[src/rtl/mem_access_unit_pkg.sv]
// Shared definitions for the access-control state machine and the memory access unit.
package mem_access_unit_pkg;

    localparam int unsigned ADDR_W_DEF = 4;
    localparam int unsigned DATA_W_DEF = 8;
    localparam int unsigned CNT_W_DEF  = 8;

    localparam logic RW_READ  = 1'b0;
    localparam logic RW_WRITE = 1'b1;

    // State encodings of the upstream state machine: bit 1 = valid, bit 0 = rw.
    typedef enum logic [1:0] {
        ST_IDLE   = {1'b0, RW_READ},
        ST_STABLE = {1'b0, RW_WRITE},
        ST_READ   = {1'b1, RW_READ},
        ST_WRITE  = {1'b1, RW_WRITE}
    } acc_state_e;

    // Reassemble the request lines into the state machine's encoding.
    function automatic acc_state_e req_state(input logic valid, input logic rw);
        return acc_state_e'({valid, rw});
    endfunction

endpackage

[src/rtl/mem_access_unit_sat_counter.sv]
// Saturating up-counter: increments on inc, sticks at all-ones.
module sat_counter #(
    parameter int unsigned W = 8
) (
    input  logic         clk,
    input  logic         reset,
    input  logic         inc,
    output logic [W-1:0] count
);

    logic [W-1:0] count_q;
    logic [W-1:0] count_d;

    // Next count: advance only while below the saturation value.
    always_comb begin
        count_d = count_q;
        if (inc && (count_q != '1)) begin
            count_d = count_q + 1'b1;
        end
    end

    // Count register with synchronous reset.
    always_ff @(posedge clk) begin
        if (reset) begin
            count_q <= '0;
        end else begin
            count_q <= count_d;
        end
    end

    assign count = count_q;

endmodule

[src/rtl/mem_access_unit.sv]
// Memory access unit: resettable register array, two-stage forwarded read
// pipeline, registered write acknowledge and saturating access counters.
module mem_access_unit
    import mem_access_unit_pkg::*;
#(
    parameter int unsigned ADDR_W = ADDR_W_DEF,
    parameter int unsigned DATA_W = DATA_W_DEF,
    parameter int unsigned CNT_W  = CNT_W_DEF
) (
    input  logic              clk,
    input  logic              reset,
    input  logic              valid,
    input  logic              rw,
    input  logic [ADDR_W-1:0] addr,
    input  logic [DATA_W-1:0] wdata,
    output logic [DATA_W-1:0] rdata,
    output logic              rdata_valid,
    output logic              wr_ack,
    output logic [CNT_W-1:0]  rd_count,
    output logic [CNT_W-1:0]  wr_count
);

    localparam int unsigned DEPTH = 1 << ADDR_W;

    acc_state_e        req;
    logic              rd_en;
    logic              wr_en;
    logic              fwd_hit;

    logic [DATA_W-1:0] mem_q [DEPTH];

    logic [ADDR_W-1:0] s1_addr_q,     s1_addr_d;
    logic              s1_valid_q,    s1_valid_d;
    logic [DATA_W-1:0] rdata_q,       rdata_d;
    logic              rdata_valid_q, rdata_valid_d;
    logic              wr_ack_q,      wr_ack_d;

    // Decode the request and detect a same-edge write to the address in stage 1.
    always_comb begin
        req     = req_state(valid, rw);
        rd_en   = (req == ST_READ);
        wr_en   = (req == ST_WRITE);
        fwd_hit = wr_en && (addr == s1_addr_q);
    end

    // Pipeline next-state: stage 1 captures the read address, stage 2 loads
    // the array word, or the write data landing on the same edge.
    always_comb begin
        s1_addr_d     = s1_addr_q;
        s1_valid_d    = rd_en;
        rdata_d       = rdata_q;
        rdata_valid_d = 1'b0;
        wr_ack_d      = wr_en;
        if (rd_en) begin
            s1_addr_d = addr;
        end
        if (s1_valid_q) begin
            rdata_valid_d = 1'b1;
            rdata_d       = fwd_hit ? wdata : mem_q[s1_addr_q];
        end
    end

    // Register array; every word is cleared on reset.
    always_ff @(posedge clk) begin
        if (reset) begin
            for (int unsigned i = 0; i < DEPTH; i++) begin
                mem_q[i] <= '0;
            end
        end else if (wr_en) begin
            mem_q[addr] <= wdata;
        end
    end

    // Pipeline and strobe registers; reset drops any in-flight read.
    always_ff @(posedge clk) begin
        if (reset) begin
            s1_addr_q     <= '0;
            s1_valid_q    <= 1'b0;
            rdata_q       <= '0;
            rdata_valid_q <= 1'b0;
            wr_ack_q      <= 1'b0;
        end else begin
            s1_addr_q     <= s1_addr_d;
            s1_valid_q    <= s1_valid_d;
            rdata_q       <= rdata_d;
            rdata_valid_q <= rdata_valid_d;
            wr_ack_q      <= wr_ack_d;
        end
    end

    sat_counter #(.W(CNT_W)) u_rd_cnt (
        .clk   (clk),
        .reset (reset),
        .inc   (rd_en),
        .count (rd_count)
    );

    sat_counter #(.W(CNT_W)) u_wr_cnt (
        .clk   (clk),
        .reset (reset),
        .inc   (wr_en),
        .count (wr_count)
    );

    assign rdata       = rdata_q;
    assign rdata_valid = rdata_valid_q;
    assign wr_ack      = wr_ack_q;

endmodule
[config.mk]
export PLATFORM = asap7
export DESIGN_NAME = mem_access_unit
export DESIGN_NICKNAME = d
export VERILOG_FILES = /design/src/rtl/mem_access_unit_pkg.sv /design/src/rtl/mem_access_unit_sat_counter.sv /design/src/rtl/mem_access_unit.sv
export SDC_FILE = /design/constraint.sdc
export NUM_CORES = 1
export LEC_CHECK = 0
export BUFFER_PORTS_ARGS = -buffer_cell BUFx2_ASAP7_75t_R
export CAP_MARGIN = 20
export CORE_ASPECT_RATIO = 1.4
export CORE_MARGIN = 3
export CORE_UTILIZATION = 55
export CORNER = WC
export CTS_BUF_LIST = BUFx8_ASAP7_75t_R
export CTS_CLUSTER_SIZE = 24
export DETAILED_ROUTE_END_ITERATION = 12
export GPL_TIMING_DRIVEN = 0
export PLACE_DENSITY = 0.82
export SYNTH_ARGS = -nofsm -noshare
export SYNTH_HDL_FRONTEND = slang
export SYNTH_SLANG_ARGS = --single-unit
[constraint.sdc]
# times in ps, capacitances in fF
create_clock -name clk -period 810 [get_ports clk]
set_clock_uncertainty 5 [all_clocks]
set_input_delay 121.5 -clock clk [delete_from_list [all_inputs] [get_ports clk]]
set_output_delay 121.5 -clock clk [all_outputs]
set_load 3 [all_outputs]
# Word-level counts from Yosys, hierarchy flattened
# Memories as Yosys holds them, arrays and structs flattened. A register that Yosys moved wholly into a read port is not among the register bits.
# Cells that the tools add are included.
# word_totals
out_inout_bits	26
inputBits	16
mem_count	1
ram_bits	128
wordCells	25
ff_bits	23
# mem_list
name	words	width	rd	rd_clocked_by_memory_dff	write_ports	line_no	text
mem_q	16	8	1	1	16	mem_access_unit.sv:30	logic [DATA_W-1:0] mem_q [DEPTH];
# op_classes
muxes	9
eq_ne	4
addsub	2
n_reduce_logical	3
# op_table
operator	count
adder 8 x 1 -> 8 bit (second input constant)	2
inequality test 8 bit (second input constant)	2
two-way mux 8 bit	1
OR reduction 8 bit	1
two-way mux 1 bit	7
equality test 2 bit (second input constant)	2
two-way mux 4 bit	1
logical AND 1 bit	2

# Longest topological paths before layout
# Gate-level depths: netlist (run 1).
# depth
ltp_word	6
depth_mapped	8
depth_no_buf	5

# Cells and area by module
# From an unflattened synthesis (run 1), not the netlist that was laid out.
# unflattened
cells_unflattened	876
area_unflattened_um2	116.436
# modules_own_cells
mod	area_each_um2	instances	seq_area_each_um2	cells_per_inst
mem_access_unit	104.655	1	41.699	780
sat_counter	5.890	2	2.333	48

# Worst setup path before layout (run 1)
# Ideal clock, no wire load.
# synth_timing
path_kind	in2reg
start	input port reset
end	memory mem_q[14][5] (netlist bit)
path_stages	8
setup_ps	28.3
setup_slack_ps	378.2
arrival_time_ps	398.5
required_time_ps	776.7
path_buffers	3
path_cell_list	BUFx3 > INVx2 > AND4x1 > BUFx3 > NAND3x2 > BUFx3 > OAI21x1 > OA21x2
# synth_lines
item	line_no	text
start, declared	mem_access_unit.sv:11	input logic reset,
end, declared	mem_access_unit.sv:30	

==> results of run 1 <==
cells in the mapped netlist:
cell	instances	area (sq um)
AO21x1	22	1.92
BUFx3	11	0.962
XOR2x1	1	0.175
NAND3x1	1	0.160
AO221x1	8	1.17
AO32x1	8	0.933
OR2x2	5	0.437
NOR2x1	5	0.437
AOI21x1	3	0.350
XNOR2x2	6	0.962
NAND2x2	1	0.146
INVx2	2	0.117
BUFx12f	11	2.89
AND3x1	8	0.700
OA21x2	113	11.5
OA33x2	16	2.33
OAI21x1	105	12.2
AND4x1	9	0.919
BUFx6f	16	2.33
NAND2x1	74	6.47
AND2x2	11	0.962
OA211x2	70	8.16
AND2x4	1	0.146
OR3x1	28	2.45
OR4x1	7	0.714
INVx1	116	5.07
NAND3x2	1	0.292
BUFx2	45	3.28
AND5x1	3	0.350
AOI211x1	4	0.700
XOR2x2	3	0.481
DFFHQNx1	159	46.4
routing by layer:
metal | track usage | vias up | share of wire | routed length (microns)
M6 | 0 | 2 | 0 | 0
M4 | 0.0272 | 69 | 0.11 | 295
M3 | 0.167 | 527 | 0.53 | 1440
M2 | 0.145 | 4436 | 0.32 | 873
M1 | - | 3126 | - | -
M5 | 0.0258 | 2 | 0.040 | 108
M7 | 0 | - | 0 | 0
layout make-up:
| class | instances | area share |
|---|---|---|
| buffer | 83 | 0.0733 |
| inverter | 118 | 0.0402 |
| tap | 124 | 0.0280 |
| sequential | 159 | 0.359 |
| multi-input combinational | 513 | 0.428 |
| timing repair buffer | 39 | 0.0220 |
| clock inverter | 15 | 0.0263 |
| clock buffer | 17 | 0.0231 |
flip-flops by register name, summed over array words and instances, names as in the netlist:
signal / count
s1_valid_q: 1
rdata_valid: 1
s1_addr_q: 4
wr_ack: 1
mem_q: 128
u_wr_cnt.count: 8
u_rd_cnt.count: 8
rdata: 8
metrics by stage:
stage	hold slack [ps]	util	instance area (sq um)	total power (W)	setup slack, ps
floorplan	75.9	-	116	0.000231	378
global placement	80.5	0.598	123	0.000241	337
detailed placement	81.0	0.598	123	0.000242	335
CTS	45.8	0.629	129	0.000383	372
global route	42.4	0.629	129	0.000390	362
finish	46.6	0.629	129	0.000384	365
kinds of logic (layout without fill, tap and decap cells):
| kind of cell | Yosys count | in the layout | share of synthesized area |
|---|---|---|---|
| AO/OA/AOI/OAI | 349 | 349 | 0.339 |
| XOR/XNOR | 10 | 10 | 0.0139 |
| buffers and inverters | 201 | 272 | 0.126 |
| flip-flops | 159 | 159 | 0.399 |
| AND/OR/NAND/NOR | 154 | 154 | 0.122 |
path summary, 6_finish.rpt:
kind,slack (ps),depth (start not counted),from,end
setup / recovery,365,7,s1_addr_q[0]$_SDFFE_PP0P_,rdata[0]$_SDFFE_PP0P_
hold / removal,47,2,valid,s1_valid_q$_SDFF_PP0_
setup reg to reg,365,7,s1_addr_q[0]$_SDFFE_PP0P_,rdata[0]$_SDFFE_PP0P_
hold reg to reg,80,1,u_wr_cnt.count[7]$_SDFFE_PP0P_,u_wr_cnt.count[7]$_SDFFE_PP0P_
report_power, final:
group	internal, W	switching, W
registers	0.000187	0.00000253
clock network	0.0000670	0.0000810
logic	0.0000190	0.0000250
critical path, stage by stage (launching register included):
cell and delay [ps]:
DFFHQNx1 112, BUFx12f 48, BUFx2 57, NAND2x1 31
OA211x2 60, OA33x2 63, AOI211x1 34, NOR2x1 24
==> reports/summary.txt, run 1 <==
Num CTS Buffers -> 17
Slew @ Worst Pin -> 122 ps
Post-CTS setup buffer count -> 0
Synth Warn # -> 1
Hpwl dp -> 2030 microns
Multi-input combinational cell area -> 55.2 sq um
Mapped cell area -> 116 sq um
H-tree Lvls -> 4
First-pass GRT wire length -> 4030 microns
Total Nets Final -> 947
Vias in the first global route -> 7,394
Tcrit/Tclk final -> 0.549
Setup CP Type -> flop to flop
Slew Limit Fails -> 0
Yosys cell types -> 32
Clk root buf -> BUFx8
Min Tclk post-route -> 445 ps
Peak VDD IR -> 1.49 mV
Iteration-0 DRC Markers -> 321
Number of max-cap violations -> 0
RSZ-0062 raised after global routing -> no
Die H -> 23.2 microns
Synth Register Bits -> 159
Worst-Skew Late Latency -> 96 ps
DR vias/cell -> 7.64
Core Rows -> 62
Clock sink total -> 159
DRC -> 0
Register area share after synthesis -> 0.399
Filler cell count -> 1,076
Final setup vio count -> 0
LEAKAGE -> 1940 nW
Die X -> 18.3 microns
Crit path DAT -> 527 ps
CTS tree -> built
Initial Utilization -> 0.566
Post-DR wirelength/cell -> 2.54 microns
DR pass1 iterations -> 4
Remaining Overflow, GRT -> 0
Fin cells -> 1,068
Relative slew slack -> 0.618
Fmax -> 2250 MHz
Final hold vios -> 0
Sequential cell area -> 46.4 sq um
Worst hold path class -> input port to flop
Setup TNS -> 0 ps
Critical Path RT -> 892 ps
Clock Path Buffers -> 2
Status -> complete, no violations
Largest net degree at the start of global routing -> 18
Synthesized Nets -> 889
CP Capture Type -> flop
Ant diodes -> 0
Hold-fix buffers, CTS -> 0
Placed insts -> 1,036
Post-Syn Area per Cell -> 0.133 sq um
Core Footprint -> 205 sq um
Startpoint Class -> flop
Global Route Usage Sum -> 0.0758
Layout cell share with drive strength beyond 1 -> 0.406
Vias -> 8,162
PwrDens -> 2970 nW/um^2
Die area -> 424 sq um
Commonest non-fill, non-tap cells in the layout -> 159 x DFFHQNx1, 116 x INVx1, 113 x OA21x2
RePlAce Congestion -> 0.617
Post-Route WL -> 2710 microns
Max FO, Critical Path -> 10
Post-DRT Antenna Nets -> 0
Clk slew on worst S/H paths -> 29 ps
Commonest non-fill, non-tap cell in the layout -> DFFHQNx1
Post-Synthesis Cells -> 873
CTS resizes -> 0
Port buffer count -> 39
Top Ports -> 42
Area growth, synth to finish -> 11.0%
(Power assumes the default switching activity.)
==> run 2, diff against run 1 <==
==> constraint.sdc (replaced) <==
# times in ps, capacitances in fF
create_clock -name clk -period 455 [get_ports clk]
set_clock_uncertainty 5 [all_clocks]
set_input_delay 68.25 -clock clk [delete_from_list [all_inputs] [get_ports clk]]
set_output_delay 68.25 -clock clk [all_outputs]
set_load 3 [all_outputs]
==> reports/summary.txt, run 2 (synthesis results as in run 1) <==
Post-DR wirelength/cell -> 2.54 microns (about the same)
Max reg flops -> 128 (unchanged)
Global Route Usage Sum -> 0.0759 (about the same)
Hold_ws -> 19.2 ps (-27.4 ps)
P_int -> 0.000486 W (+78%)
CTS tree -> built
Tcrit/Tclk final -> 0.984 (+0.435)
Remaining Overflow, GRT -> 0 (unchanged)
Core Rows -> 62 (unchanged)
Largest net degree at the start of global routing -> 18 (unchanged)
Top Layer Used -> M5
Core Footprint -> 205 sq um (unchanged)
First-pass GRT wire length -> 4030 microns (about the same)
Clock sink total -> 159 (unchanged)
Number of max-cap violations -> 0 (unchanged)
Critical Path RT -> 537 ps (-355 ps)
Worst Hold End -> mem_q[12][0]$_SDFFCE_PN0P_
Switching Share -> 0.284 (+0.000762)
Hpwl dp -> 2030 microns (unchanged)
Port buffer count -> 39 (unchanged)
Setup TNS -> 0 ps (unchanged)
Worst reg2reg endpoint -> rdata[0]$_SDFFE_PP0P_
Vias -> 8,189 (+0.33%)
Post-Route WL -> 2720 microns (+0.18%)
RSZ-0062 raised after global routing -> no
Fmax -> 2230 MHz (-0.63%)
Slew Limit Fails -> 0 (unchanged)
Worst-Skew Late Latency -> 96 ps (about the same)
Layout cell share with drive strength beyond 1 -> 0.406 (+0.000629)
DR WL M4 -> 308 microns (+4.4%)
Post-layout power -> 0.000682 W (+78%)
Post-DRT Antenna Nets -> 0 (unchanged)
FF-to-FF Start -> s1_addr_q[0]$_SDFFE_PP0P_
Post-CTS setup buffer count -> 0 (unchanged)
Reg-to-reg setup timing slack -> 7 ps (-358 ps)
Slew @ Worst Pin -> 125 ps (+2.44 ps)
Setup CP Type -> flop to flop
Clk slew on worst S/H paths -> 29 ps (about the same)
RePlAce Congestion -> 0.617 (unchanged)
Sw power -> 0.000193 W (+78%)
Sequential Power Share -> 0.496 (about the same)
Top Ports -> 42 (unchanged)
Peak VDD IR -> 2.65 mV (+78%)
Iteration-0 DRC Markers -> 283 (-12%)
Relative slew slack -> 0.610 (-0.00762)
Worst hold path class -> input port to flop
Final hold vios -> 0 (unchanged)
DRC -> 0 (unchanged)
Logic gate share of total power -> 0.118 (about the same)
Final setup vio count -> 0 (unchanged)
Status -> complete, no violations
H-tree Lvls -> 4 (unchanged)
Die H -> 23.2 microns (unchanged)
M2 wire length -> 865 microns (-0.92%)
Multi-input combinational cell area -> 55.2 sq um (unchanged)
Die area -> 424 sq um (unchanged)
M3 WL post-DR -> 1430 microns (-0.42%)
Final core occ -> 0.629 (about the same)
Commonest non-fill, non-tap cell in the layout -> DFFHQNx1
Area growth, synth to finish -> 11.1% (about the same)
Clock Path Buffers -> 2 (unchanged)
Crit path DAT -> 530 ps (+2 ps)
Clk root buf -> BUFx8
Total Nets Final -> 948 (+0.11%)
Vias in the first global route -> 7,400 (+0.081%)
Die X -> 18.3 microns (unchanged)
DR vias/cell -> 7.66 (+0.24%)
Largest reg by FF count -> mem_q
PwrDens -> 5280 nW/um^2 (+78%)
CP Capture Type -> flop
Initial Utilization -> 0.566 (unchanged)
LEAKAGE -> 1940 nW (about the same)
Commonest non-fill, non-tap cells in the layout -> 159 x DFFHQNx1, 116 x INVx1, 113 x OA21x2
Min Tclk post-route -> 448 ps (+2.82 ps)
Filler cell count -> 1,076 (unchanged)
Ant diodes -> 0 (unchanged)
Sequential cell area -> 46.4 sq um (unchanged)
Num CTS Buffers -> 17 (unchanged)
Max FO, Critical Path -> 10 (unchanged)
Clock share of power -> 0.387 (about the same)
Hold Crit Start -> wdata[0]
Hold path depth -> 2 (unchanged)
Worst reg2reg path depth -> 7 (unchanged)
Startpoint Class -> flop
DR pass1 iterations -> 4 (unchanged)
==> run 2: cell types whose count changed in the layout (fill, tap and decap cells not counted) <==
cell	previous run	this run
BUFx2	84	85
==> run 2: layout make-up <==
class | count | area share
Clock inverter | 15 | 0.0263
Multi-Input combinational cell | 513 | 0.427
Buffer | 83 | 0.0733
Inverter | 118 | 0.0402
Sequential cell | 159 | 0.359
Tap cell | 124 | 0.0280
Timing Repair Buffer | 40 | 0.0226
Clock buffer | 17 | 0.0230
==> run 2: worst max-delay path by stage <==
stage | to | slack [ps] | from
4_1_cts | rdata[0]$_SDFFE_PP0P_ | 17 | s1_addr_q[0]$_SDFFE_PP0P_
3_3_place_gp | rdata[0]$_SDFFE_PP0P_ | 23 | s1_addr_q[0]$_SDFFE_PP0P_
5_1_grt | rdata[4]$_SDFFE_PP0P_ | 7 | s1_addr_q[0]$_SDFFE_PP0P_
2_1_floorplan | rdata[7]$_SDFFE_PP0P_ | 69 | s1_addr_q[0]$_SDFFE_PP0P_
3_5_place_dp | rdata[0]$_SDFFE_PP0P_ | 21 | s1_addr_q[0]$_SDFFE_PP0P_
6_report | rdata[0]$_SDFFE_PP0P_ | 7 | s1_addr_q[0]$_SDFFE_PP0P_
==> run 2: per-stage QoR <==
step / cell area (sq um) / setup WS, ps / cells
3_3_place_gp: 123 / 23.5 / 1036
3_5_place_dp: 123 / 21.4 / 1036
5_1_grt: 129 / 6.73 / 1069
4_1_cts: 129 / 16.7 / 1069
2_1_floorplan: 116 / 69.3 / 873
6_report: 129 / 7.35 / 1069
==> run 2: worst max-delay path, stage by stage, from the launching register on <==
cell and delay (ps):
DFFHQNx1 112, BUFx12f 48, BUFx2 57, NAND2x1 32, OA211x2 60, OA33x2 63, AOI211x1 36, NOR2x1 25
==> run 2: power by group through the flow <==
stage | sequential, W | clock (W) | combinational (W)
after floorplan | 0.000349 | 0 | 0.0000610
after global placement | 0.000350 | 0 | 0.0000782
after detailed placement | 0.000350 | 0 | 0.0000786
after CTS | 0.000338 | 0.000263 | 0.0000789
after global routing | 0.000338 | 0.000273 | 0.0000825
final | 0.000338 | 0.000264 | 0.0000801
==> run 2: repair_timing <==
item | 4_1_cts | 5_1_grt
hold endpoints to repair | 1 | 0
hold buffers | 1 | 0
gates resized for setup | 0 | 0
==> run 2: routing by layer <==
metal | vias to the layer above | GRT usage
M7 | - | 0
M6 | 0 | 0
M5 | 0 | 0.0258
M4 | 85 | 0.0272
M3 | 541 | 0.168
M2 | 4436 | 0.145
M1 | 3127 | -
==> run 3, diff against run 2 <==
--- a/config.mk
+++ b/config.mk
@@ -8,7 +8,7 @@
 export BUFFER_PORTS_ARGS = -buffer_cell BUFx2_ASAP7_75t_R
 export CAP_MARGIN = 20
 export CORE_ASPECT_RATIO = 1.4
-export CORE_MARGIN = 3
+export CORE_MARGIN = 1.5
 export CORE_UTILIZATION = 55
 export CORNER = WC
 export CTS_BUF_LIST = BUFx8_ASAP7_75t_R
==> reports/summary.txt, run 3 (synthesis results as in run 1) <==
Crit path DAT -> 522 ps (-8 ps)
Slew Limit Fails -> 0 (unchanged)
Area growth, synth to finish -> 11.9%
Largest reg by FF count -> mem_q
Post-CTS setup buffer count -> 0 (unchanged)
Global Route Usage Sum -> 0.106 (+0.0303)
Vias -> 8,218 (+0.35%)
CTS tree -> built
CP Cell Sequence -> BUFx3 > BUFx2 > OA211x2 > OA33x2 > AOI211x1 > NOR2x1
Relative slew slack -> 0.612 (+0.00180)
LEAKAGE -> 1940 nW (+0.18%)
Critical Path Source -> s1_addr_q[0]$_SDFFE_PP0P_
PwrDens -> 5300 nW/um^2 (+0.40%)
Total Nets Final -> 948 (unchanged)
Remaining Overflow, GRT -> 0 (unchanged)
DR vias/cell -> 7.67 (+0.17%)
Worst-Skew Late Latency -> 96 ps (about the same)
CP Capture Type -> flop
Sequential cell area -> 46.4 sq um (about the same)
RSZ-0062 raised after global routing -> no
Worst hold path class -> input port to flop
Filler cell count -> 1,050 (-2.4%)
Initial Utilization -> 0.557 (-0.00899)
Clk slew on worst S/H paths -> 31 ps (+3 ps)
Iteration-0 DRC Markers -> 219 (-23%)
DRC -> 0 (unchanged)
Startpoint Class -> flop
Number of max-cap violations -> 0 (unchanged)
Core Rows -> 63 (+1.6%)
FF-to-FF Start -> s1_addr_q[0]$_SDFFE_PP0P_
Min Tclk post-route -> 439 ps (-8.69 ps)
Status -> complete, no violations
Port buffer count -> 39 (unchanged)
Clock Path Buffers -> 2 (unchanged)
Worst path bufs/invs -> 2 (unchanged)
Die H -> 20.2 microns (-13%)
Post-DRT Antenna Nets -> 0 (unchanged)
Commonest non-fill, non-tap cells in the layout -> 158 x DFFHQNx1, 116 x INVx1, 113 x OA21x2
Multi-input combinational cell area -> 55.2 sq um (unchanged)
Hpwl dp -> 1960 microns (-3.6%)
Top Ports -> 42 (unchanged)
Max FO, Critical Path -> 10 (unchanged)
Num CTS Buffers -> 17 (unchanged)
Slew @ Worst Pin -> 124 ps (-0.576 ps)
Hold Crit Start -> valid
Layout cell share with drive strength beyond 1 -> 0.407 (+0.00106)
Clock sink total -> 159 (unchanged)
Largest net degree at the start of global routing -> 19 (+1)
Vias in the first global route -> 7,522 (+1.6%)
First-pass GRT wire length -> 4060 microns (+0.69%)
Ant diodes -> 0 (unchanged)
Clk root buf -> BUFx8
Crit-path max cell delay -> 114 ps (+2 ps)
Setup CP Type -> flop to flop
Peak VDD IR -> 2.49 mV (-6.0%)
Final setup vio count -> 0 (unchanged)
Final core occ -> 0.623 (-0.00579)
CP delay by family, top -> compound AO/OA/AOI/OAI gates
DR pass1 iterations -> 4 (unchanged)
Die X -> 15.3 microns (-16%)
RePlAce Congestion -> 0.636 (+3.2%)
Tcrit/Tclk final -> 0.965 (-0.0191)
Core Footprint -> 209 sq um (+1.6%)
Post-Route WL -> 2680 microns (-1.5%)
Setup TNS -> 0 ps (unchanged)
Die area -> 309 sq um (-27%)
Post-DR wirelength/cell -> 2.50 microns (-1.7%)
Final hold vios -> 0 (unchanged)
Fmax -> 2280 MHz (+2.0%)
Commonest non-fill, non-tap cell in the layout -> DFFHQNx1
Max reg flops -> 128 (unchanged)
H-tree Lvls -> 4 (unchanged)
Slowest library cell on the worst path -> DFFHQNx1
Critical Path RT -> 538 ps (about the same)
-- run 3: what timing repair did --
action                                 4_1_cts  5_1_grt
endpoints found under the hold margin        1        0
resized for setup                            0        1
hold buffers                                 1        0
setup endpoints to repair                    0        3
-- run 3: worst reg2reg max path, delay by kind of cell (launching register included) --
kind            cells  stage delay [ps]
buf+inv             2              127
simple gates        1               25
compound gates      3              161
flops               1              114
-- run 3: power breakdown --
part	switching, W	total (W)	internal, W	leakage [nW]
registers	0.00000461	0.000338	0.000333	404
logic	0.0000443	0.0000797	0.0000339	1450
clock network	0.000150	0.000271	0.000121	89.4
-- run 3: through the flow --
step / hold slack (ps) / area [sq um] / std cells / total power [W] / worst slack (ps)
after floorplan: 75.9 / 116 / 873 / 0.000410 / 69.3
after global placement: 80.1 / 123 / 1038 / 0.000428 / 14.4
after detailed placement: 80.6 / 123 / 1038 / 0.000428 / 14.2
after CTS: 19.7 / 130 / 1071 / 0.000687 / 4.82
after global routing: 18.0 / 130 / 1071 / 0.000701 / 8.80
final: 20.4 / 130 / 1071 / 0.000689 / 16.0
-- run 3: layer usage --
metal,track usage,part of all wire,vias to the layer above,wire [microns]
M7,0,0,-,0
M6,0,0,0,0
M5,0.0322,0.045,0,121
M4,0.0304,0.12,89,308
M3,0.232,0.52,594,1400
M2,0.219,0.32,4408,851
M1,-,-,3127,-
-- run 3: path summary, 6_finish.rpt --
kind / endpoint / slack [ps] / cells after the start
hold / removal: s1_valid_q$_SDFF_PP0_ / 20 / 3
setup / recovery: rdata[4]$_SDFFE_PP0P_ / 16 / 6
hold reg to reg: u_wr_cnt.count[7]$_SDFFE_PP0P_ / 80 / 1
setup reg to reg: rdata[4]$_SDFFE_PP0P_ / 16 / 6
-- run 3: final cells by class --
cell class | instances | share of cell area
Timing Repair Buffer | 40 | 0.0224
Clock inverter | 15 | 0.0323
Tap cell | 126 | 0.0283
Multi-Input combinational cell | 513 | 0.424
Buffer | 83 | 0.0728
Clock buffer | 17 | 0.0229
Inverter | 118 | 0.0399
Sequential cell | 159 | 0.357
